`src/rtl/filter_stream_sequencer.sv`:
```
// Forwards exactly one filter's frame-buffer write stream. Source changes are committed at the
// new source's own frame start (addr 0), with a timeout fallback if that frame start never arrives.
module filter_stream_sequencer #(
    parameter int NUM_SRC      = 4,
    parameter int IMG_WIDTH    = 320,
    parameter int IMG_HEIGHT   = 240,
    parameter int DEFAULT_MODE = 0,
    parameter int TIMEOUT_CYC  = 2000000
) (
    input  logic                       clk,
    input  logic                       reset,
    input  logic                       mode_req,
    input  logic [$clog2(NUM_SRC)-1:0] mode_sel,
    input  logic [NUM_SRC-1:0]         src_we,
    input  logic [NUM_SRC*17-1:0]      src_addr,
    input  logic [NUM_SRC*16-1:0]      src_data,
    output logic                       we_out,
    output logic [16:0]                wAddr_out,
    output logic [15:0]                wData_out,
    output logic [$clog2(NUM_SRC)-1:0] active_mode,
    output logic                       switch_pending,
    output logic                       frame_done,
    output logic                       switch_timeout
);

    localparam int          MW        = $clog2(NUM_SRC);
    localparam int          TW        = $clog2(TIMEOUT_CYC + 1);
    localparam logic [16:0] LAST_ADDR = 17'(IMG_WIDTH * IMG_HEIGHT - 1);
    localparam logic [TW-1:0] TIMER_END = TW'(TIMEOUT_CYC - 1);

    typedef enum logic {RUN, PENDING} state_t;

    state_t          state, state_nxt;
    logic [MW-1:0]   active_nxt;
    logic [MW-1:0]   target, target_nxt;
    logic [TW-1:0]   timer, timer_nxt;
    logic            timeout_nxt;
    logic [MW-1:0]   sel_p0;
    logic            req_valid;
    logic            commit;
    logic [16:0]     addr_arr [NUM_SRC];
    logic [15:0]     data_arr [NUM_SRC];

    always_comb begin
        for (int i = 0; i < NUM_SRC; i++) begin
            addr_arr[i] = src_addr[17*i +: 17];
            data_arr[i] = src_data[16*i +: 16];
        end
    end

    assign req_valid      = mode_req && (32'(mode_sel) < NUM_SRC);
    assign commit         = (state == PENDING) && src_we[target] && (addr_arr[target] == 17'd0);
    assign switch_pending = (state == PENDING);

    // Commit takes priority over any request; a request beats the timeout.
    always_comb begin
        state_nxt   = state;
        active_nxt  = active_mode;
        target_nxt  = target;
        timer_nxt   = timer;
        timeout_nxt = 1'b0;
        sel_p0      = active_mode;
        case (state)
            RUN: begin
                timer_nxt = '0;
                if (req_valid && (mode_sel != active_mode)) begin
                    target_nxt = mode_sel;
                    state_nxt  = PENDING;
                end
            end
            PENDING: begin
                timer_nxt = timer + TW'(1);
                if (commit) begin
                    sel_p0     = target;
                    active_nxt = target;
                    state_nxt  = RUN;
                end else if (req_valid && (mode_sel == active_mode)) begin
                    state_nxt = RUN;
                end else if (req_valid && (mode_sel != target)) begin
                    target_nxt = mode_sel;
                    timer_nxt  = '0;
                end else if (timer == TIMER_END) begin
                    active_nxt  = target;
                    timeout_nxt = 1'b1;
                    state_nxt   = RUN;
                end
            end
            default: state_nxt = RUN;
        endcase
    end

    always_ff @(posedge clk) begin
        if (!reset) begin
            state       <= RUN;
            active_mode <= MW'(DEFAULT_MODE);
            target      <= MW'(DEFAULT_MODE);
            timer       <= '0;
        end else begin
            state       <= state_nxt;
            active_mode <= active_nxt;
            target      <= target_nxt;
            timer       <= timer_nxt;
        end
    end

    // Output register stage: one cycle from the selected source to the frame buffer.
    always_ff @(posedge clk) begin
        if (!reset) begin
            we_out         <= 1'b0;
            wAddr_out      <= '0;
            wData_out      <= '0;
            frame_done     <= 1'b0;
            switch_timeout <= 1'b0;
        end else begin
            we_out         <= src_we[sel_p0];
            frame_done     <= src_we[sel_p0] && (addr_arr[sel_p0] == LAST_ADDR);
            switch_timeout <= timeout_nxt;
            if (src_we[sel_p0]) begin
                wAddr_out <= addr_arr[sel_p0];
                wData_out <= data_arr[sel_p0];
            end
        end
    end

endmodule

```
`config.mk`:
```
export PLATFORM = asap7
export DESIGN_NAME = filter_stream_sequencer
export DESIGN_NICKNAME = d
export VERILOG_FILES = /design/src/rtl/filter_stream_sequencer.sv
export SDC_FILE = /design/constraint.sdc
export NUM_CORES = 1
export LEC_CHECK = 0
export BUFFER_PORTS_ARGS = -buffer_cell BUFx2_ASAP7_75t_R
export CAP_MARGIN = 10
export CORE_ASPECT_RATIO = 1.2
export CORE_MARGIN = 1
export CORE_UTILIZATION = 47
export CORNER = BC
export CTS_BUF_LIST = BUFx16f_ASAP7_75t_R
export CTS_CLUSTER_DIAMETER = 50
export CTS_CLUSTER_SIZE = 25
export DETAILED_ROUTE_END_ITERATION = 16
export PLACE_DENSITY_LB_ADDON = 0.12
export SLEW_MARGIN = 15
export SYNTH_ARGS = -nofsm -noshare
export SYNTH_HDL_FRONTEND = slang
export SYNTH_SLANG_ARGS = --single-unit
```
`constraint.sdc`:
```
# times in ps, capacitances in fF
create_clock -name clk -period 350 [get_ports clk]
set_clock_uncertainty 20 [all_clocks]
set_input_delay 35 -clock clk [delete_from_list [all_inputs] [get_ports clk]]
set_output_delay 35 -clock clk [all_outputs]
set_load 0.5 [all_outputs]
```
==> results.md, run 1 <==
* Psw at about 0.21 mW
* Worst setup EP type: flop
* H-tree depth at 3
* Total grt overflow at 0
* R2R cell count at 12
* Iteration-0 DRC Markers at 88
* Worst flop-to-flop path startpoint: target[0]
* Clk Latency, worst-skew pair at 38 ps
* Clk buf depth at 2
* Root Buffer: BUFx16f
* Die Area at 186 um2
* Post-Syn Area at 63.7 um2
* Number of vias per cell at 6.76
* Delay of the slowest critical-path stage at 52 ps
* Hold Path Sink: target[1]
* Placed Instance Area at approximately 81 um2
* CP bufs+invs at 1
* Worst hold slack at approximately 3.9 ps
* Synth cell types at 33
* Reg2reg setup slack at -5 ps
* Power, Total at 0.858 mW
* Synth Flop Type: DFFHQNx1
* Post-synth top cells: AND2x2 (78), AO21x1 (69), DFFHQNx1 (62)
* Pint at 0.646 mW
* First-pass GRT wire length at approximately 2.7 mm
* Sink Count at 62
* Post-synth top area share at 28.4%
* Final Max Slew Viols at 0
* Routed Wire Length at 1.75 mm
* Synthesis warning total at 1
* Clock share of power at 47.7%
* Status: finished with violations
* Logic pwr share at 18.3%
* Routability Congestion at a little over 0.6
* Relative slew slack at 68.6%
* Critical path, cell by cell: OR4x1 > OR5x1 > OR4x1 > OA21x2 > AO211x2 > OAI21x1 > BUFx3 > AO211x2 > OA21x2 > AND4x1 > AND5x1 > AND5x2
* Final nets at ~910
* DR WL M3 at 895 um
* Routed WL per cell at 2.02 um
* Diode count at 0
* Avg Synthesized Cell Area at 0.115 um2
* Synthesis-to-layout area growth at 37.5%
* Min-delay worst type: in2reg
* RSZ-0062 raised after global routing: yes
* Sequential element share of the synthesized area at 28.4%
* Drt pass-1 iters at 4
* Most common cell in the netlist: AND2x2
* Worst Tran Pin Value at 100 ps
* Initial Util at 48.5%
* Flop pwr share at 34.0%
* Ranking of synthesized cells by area: DFFHQNx1 (28%), AND2x2 (11%), OA211x2 (10%)
* Flops & latches, synth at 62
* Power Density at 9800 nW/um2
* Pin count of the biggest net entering global routing at 44
* Worst Path Max Fanout at 6
* Top Metal Used: M5
* Hold buffers post-CTS at 0
* Async set or reset register ratio after synthesis at 0%
* Slowest CP cell: DFFHQNx2
* Critical path startpoint category: flop
* Worst r2r dst: frame_done
* CTS clk-pin slew, worst paths at 8 ps
* Post-synthesis net count at 697
* CTS Buf Count at 9
* Ports at 180
* Final worst path period share at 101%
* Area leader, netlist: DFFHQNx1
* Ratio of cells with drive above 1 in the final layout at between 50% and 60%
* Vias at 5,843
* Min-Delay Path Depth at 2
* Hold path start: mode_sel[1]
* CTS tree: built
* Port-buffer cells at between 150 and 200
* Worst Path Required at 357 ps
* Hold Fails Final Rpt at 0
* Post-DP HPWL at approximately 1.4 mm
* Setup Crit Path Kind: reg2reg
* Syn Inst Count at roughly 560
* WL M2 at 592 um
* Max Fclk at 2820 MHz
* Peak supply drop at ~5800 uV
* Leak Pwr at 62.3 nW
* Drt drc at 0
* Final instance area at 87.6 um2
* FP Rows at 46
* Core footprint at 131 um2
* Die Width at 12.6 um
* Die height at 14.8 um
* WL M4 at 139 um
* Top delay family on crit path: simple AND/OR/NAND/NOR gates
* Failing checks: negative setup slack
* Vias in the first global route at 5,722
* Net Sw Frac at 24.8%
* Max Cap Viol at 0
* Minimum clock period at about 350 ps
* Post-route setup slack at -4.74 ps
* Final setup fails at 1
* ANT nets after route at 0
* Critical path arrival at 362 ps
* GRT Total Usage at 11.1%
-- routing by layer --
metal  global-route usage, %  vias to the layer above
M3                      23.9                      365
M1                         -                     2363
M6                         0                        0
M7                         0                        -
M2                      21.7                     3004
M5                      4.96                        0
M4                      3.12                      111
-- power groups by stage --
stage / logic (mW) / registers, mW / clock network, mW
after floorplan: 0.0861 / 0.295 / 0
after global placement: 0.151 / 0.298 / 0
after detailed placement: 0.152 / 0.298 / 0
after CTS: 0.152 / 0.292 / 0.412
after global routing: 0.164 / 0.292 / 0.422
final: 0.157 / 0.292 / 0.409
-- flip-flops by register name (all words and copies together), names as in the netlist --
name,flops
switch_timeout,1
frame_done,1
timer,21
switch_pending,1
active_mode,2
we_out,1
wAddr_out,17
target,2
wData_out,16
-- per-stage QoR --
stage / setup slack (ps) / setup TNS [ps] / utilization, % / std cells
2_1_floorplan: -28.7 / -28.7 / - / 556
3_3_place_gp: -13.1 / -122 / 62.0 / 838
3_5_place_dp: -15.5 / -156 / 62.0 / 838
4_1_cts: -2.73 / -2.73 / 65.1 / 855
5_1_grt: -12.3 / -114 / 66.6 / 864
6_report: -4.74 / -4.74 / 66.6 / 864
-- worst max-delay path by stage --
stage,start,endpoint,cells past startpoint
after CTS,target[0],frame_done,12
after global routing,target[0],frame_done,12
after detailed placement,src_addr[46],frame_done,13
final,target[0],frame_done,12
after global placement,src_addr[46],frame_done,13
after floorplan,timer[0],timer[20],11
-- layout by cell type, fill, tap and decap left out, types with 2 or more instances in the layout --
master / count
AND4x1: 3
XOR2x2: 6
OR5x1: 6
INVx5: 2
BUFx3: 36
OR2x2: 14
OA211x2: 55
NAND2x1: 51
NOR2x1: 2
AO211x2: 6
AND5x1: 5
OA21x2: 10
XNOR2x2: 2
OR3x2: 5
DFFHQNx1: 61
INVx2: 4
AO21x1: 67
OR2x4: 2
BUFx6f: 12
BUFx4f: 3
BUFx12f: 5
AND3x1: 29
OAI21x1: 5
BUFx2: 179
AND2x2: 76
OR4x1: 18
BUFx16f: 10
AND2x4: 3
OR3x4: 2
AOI211x1: 3
AO21x2: 2
AOI21x1: 12
OR3x1: 14
INVx1: 53
-- cell type report --
type,instances,area [um2]
Timing Repair Buffer,236,19.7
Fill cell,771,43.9
Clock buffer,10,3.21
Inverter,54,2.38
Clock inverter,6,0.700
Tap cell,92,2.68
Sequential cell,62,18.1
Multi-Input combinational cell,404,40.8
-- cell families (layout without fill, tap and decap cells) --
family | Yosys count | count (layout) | share of synthesized area [%]
buffers and inverters | 91 | 306 | 8.06
DFF | 62 | 62 | 28.4
and+or+nand+nor | 234 | 234 | 34.0
xor gates and xnor gates | 8 | 8 | 2.01
AOI/OAI and AO/OA | 161 | 162 | 27.5
-- timing repair --
item	in CTS	in global routing
setup buffers	1	3
resized for setup	2	25
cloned	0	6
pin swaps	3	15
endpoints found under the setup margin	14	26
Power figures use the tool's default switching activity.
==> run 2: changes to the inputs <==
--- a/config.mk
+++ b/config.mk
@@ -18,3 +18,2 @@
 export PLACE_DENSITY_LB_ADDON = 0.12
-export SLEW_MARGIN = 15
 export SYNTH_ARGS = -nofsm -noshare
==> constraint.sdc (replaced) <==
# times in ps, capacitances in fF
create_clock -name clk -period 350 [get_ports clk]
set_clock_uncertainty 20 [all_clocks]
set_input_delay 17.5 -clock clk [delete_from_list [all_inputs] [get_ports clk]]
set_output_delay 17.5 -clock clk [all_outputs]
set_load 0.5 [all_outputs]
==> results.md, run 2 (synthesis results as in run 1) <==
* Status: finished with violations
* Failing checks: negative setup slack
* Post-route setup slack at -6.25 ps
* Delay of the slowest critical-path stage at 49 ps
* ANT nets after route at 0
* Routed Wire Length at 1.77 mm
* Worst Tran Pin Value at 106 ps
* FP Rows at 46
* Clock share of power at 49.5%
* Synthesis-to-layout area growth at 38.8%
* Worst Path Max Fanout at 8
* Die Area at ~190 um2
* Setup Crit Path Kind: reg2reg
* DR WL M3 at 899 um
* Worst Path Required at 355 ps
* Power, Total at between 0.9 and 1 mW
* Logic pwr share at 18.1%
* Fill cells at around 750
* Placed Instance Area at 80.8 um2
* Core footprint at around 130 um2
* Max Fclk at 2810 MHz
* Final nets at 910
* Die height at 14.8 um
* Final instance area at 88.4 um2
* CTS clk-pin slew, worst paths at slightly below 10 ps
* Ports at 180
* Post-DP HPWL at 1.37 mm
* Most frequent cells in the layout: BUFx2 (185), AND2x2 (77), AO21x1 (68), DFFHQNx1 (61), OA211x2 (55)
* Sink Count at 62
* Flop pwr share at roughly 32%
* Critical path, cell by cell: OR4x1 > OR5x1 > OR4x1 > OA21x2 > AOI21x1 > OAI21x1 > BUFx3 > NAND2x1 > OA211x2 > AO21x1 > AND5x1 > AND5x2
* Routability Congestion at 0.601
* Top delay family on crit path: simple AND/OR/NAND/NOR gates
* Peak supply drop at 6210 uV
* Clk Latency, worst-skew pair at 38 ps
* Final worst path period share at 102%
* Worst setup EP type: flop
* Worst hold slack at 1.08 ps
* Drt pass-1 iters at 4
* Biggest register: timer
* Pin count of the biggest net entering global routing at 52
* Hold Fails Final Rpt at 0
* Largest regs: timer: 21 flops, wAddr_out: 17 flops, wData_out: 16 flops
* Net Sw Frac at 24.8%
* Critical path's most frequent cell: OR4x1
* Vias in the first global route at 5,826
* Max Cap Viol at 0
* Root Buffer: BUFx16f
* Reg2reg setup slack at -6 ps
* WL M2 at approximately 610 um
* Minimum clock period at 356 ps
* Vias at 5,951
* Drt drc at 0
* Leak Pwr at 62.8 nW
* CTS tree: built
* Psw at 0.224 mW
* Die Width at 12.6 um
* RSZ-0062 raised after global routing: yes
* Diode count at 0
* Most common cell after layout, fill and taps aside: BUFx2
* Top Metal Used: M5
* CP bufs+invs at 1
* Ratio of cells with drive above 1 in the final layout at 57.6%
* Min-delay worst type: in2reg
* Number of vias per cell at roughly 7
* Initial Util at 48.5%
* Relative slew slack at 67.0%
* Total grt overflow at 0
* Post-Route Utilization at ~67%
* GRT Total Usage at between 10% and 20%
* Clk buf depth at 2
* Port-buffer cells at 179
* Iteration-0 DRC Markers at ~150
* Final Max Slew Viols at 0
* Critical path startpoint category: flop
* CTS Buf Count at 9
* Power Density at 10,200 nW/um2
* WL M4 at 141 um
* Final setup fails at 26
* Pint at 0.678 mW
* Max FFs per register at 21
* First-pass GRT wire length at 2.71 mm
* H-tree depth at 3
* Critical path arrival at 362 ps
* Routed WL per cell at 2.04 um
* Slowest CP cell: DFFHQNx2
==> run 2: cell types whose count changed in the layout (fill, tap and decap cells not counted), moves of 2 or more <==
cell     before  now
BUFx2       179  185
NAND2x1      51   47
NAND2x2       1    5
BUFx12f       5    2
BUFx16f      10   13
BUFx4f        3    0
BUFx6f       12    9
BUFx3        36   38
INVx2         4    2
INVx6         0    2
==> run 2: metal layers <==
layer  up-vias  track usage (%)
M5           0             5.29
M1        2365                -
M4         114             2.62
M7           -                0
M3         371             24.1
M6           0                0
M2        3101             22.1
==> run 2: worst paths after layout <==
check                     from           end  cells after the start
setup / recovery     target[0]    frame_done                     12
hold / removal    src_addr[37]  wAddr_out[3]                      4
setup reg to reg     target[0]    frame_done                     12
hold reg to reg       timer[6]      timer[6]                      2
==> run 2: tightest hold or removal path, cell delays in order <==
cell	delay, ps
BUFx2	13
AOI21x1	9
AOI21x1	7
OA211x2	22
==> run 2: stage by stage <==
stage	setup TNS, ps	setup slack, ps	std cells
2_1_floorplan	-28.7	-28.7	556
6_report	-71.9	-6.25	866
3_5_place_dp	-12.4	-7.41	829
3_3_place_gp	-6.58	-5.02	829
4_1_cts	-3.77	-2.73	854
5_1_grt	-370	-15.5	866
==> run 2: area by class of cell <==
type	count	area, um2	area share, %
Multi-Input combinational cell	403	40.9	46.2
Clock inverter	5	0.744	0.841
Clock buffer	11	3.53	3.99
Tap cell	92	2.68	3.04
Timing Repair Buffer	239	20.1	22.7
Sequential cell	62	18.1	20.5
Inverter	54	2.38	2.69
==> run 2: power groups by stage <==
stage,Sequential [mW],Combinational (mW),Clock [mW]
6_report,0.292,0.164,0.447
4_1_cts,0.292,0.154,0.448
3_3_place_gp,0.297,0.151,0
2_1_floorplan,0.295,0.0861,0
3_5_place_dp,0.297,0.152,0
5_1_grt,0.292,0.170,0.458
==> run 2: timing repair <==
action,CTS,global route
cloned,1,5
hold buffers,6,0
pin swaps,13,6
resized for setup,4,10
setup endpoints to repair,2,32
endpoints found under the hold margin,4,0
setup buffers,2,7
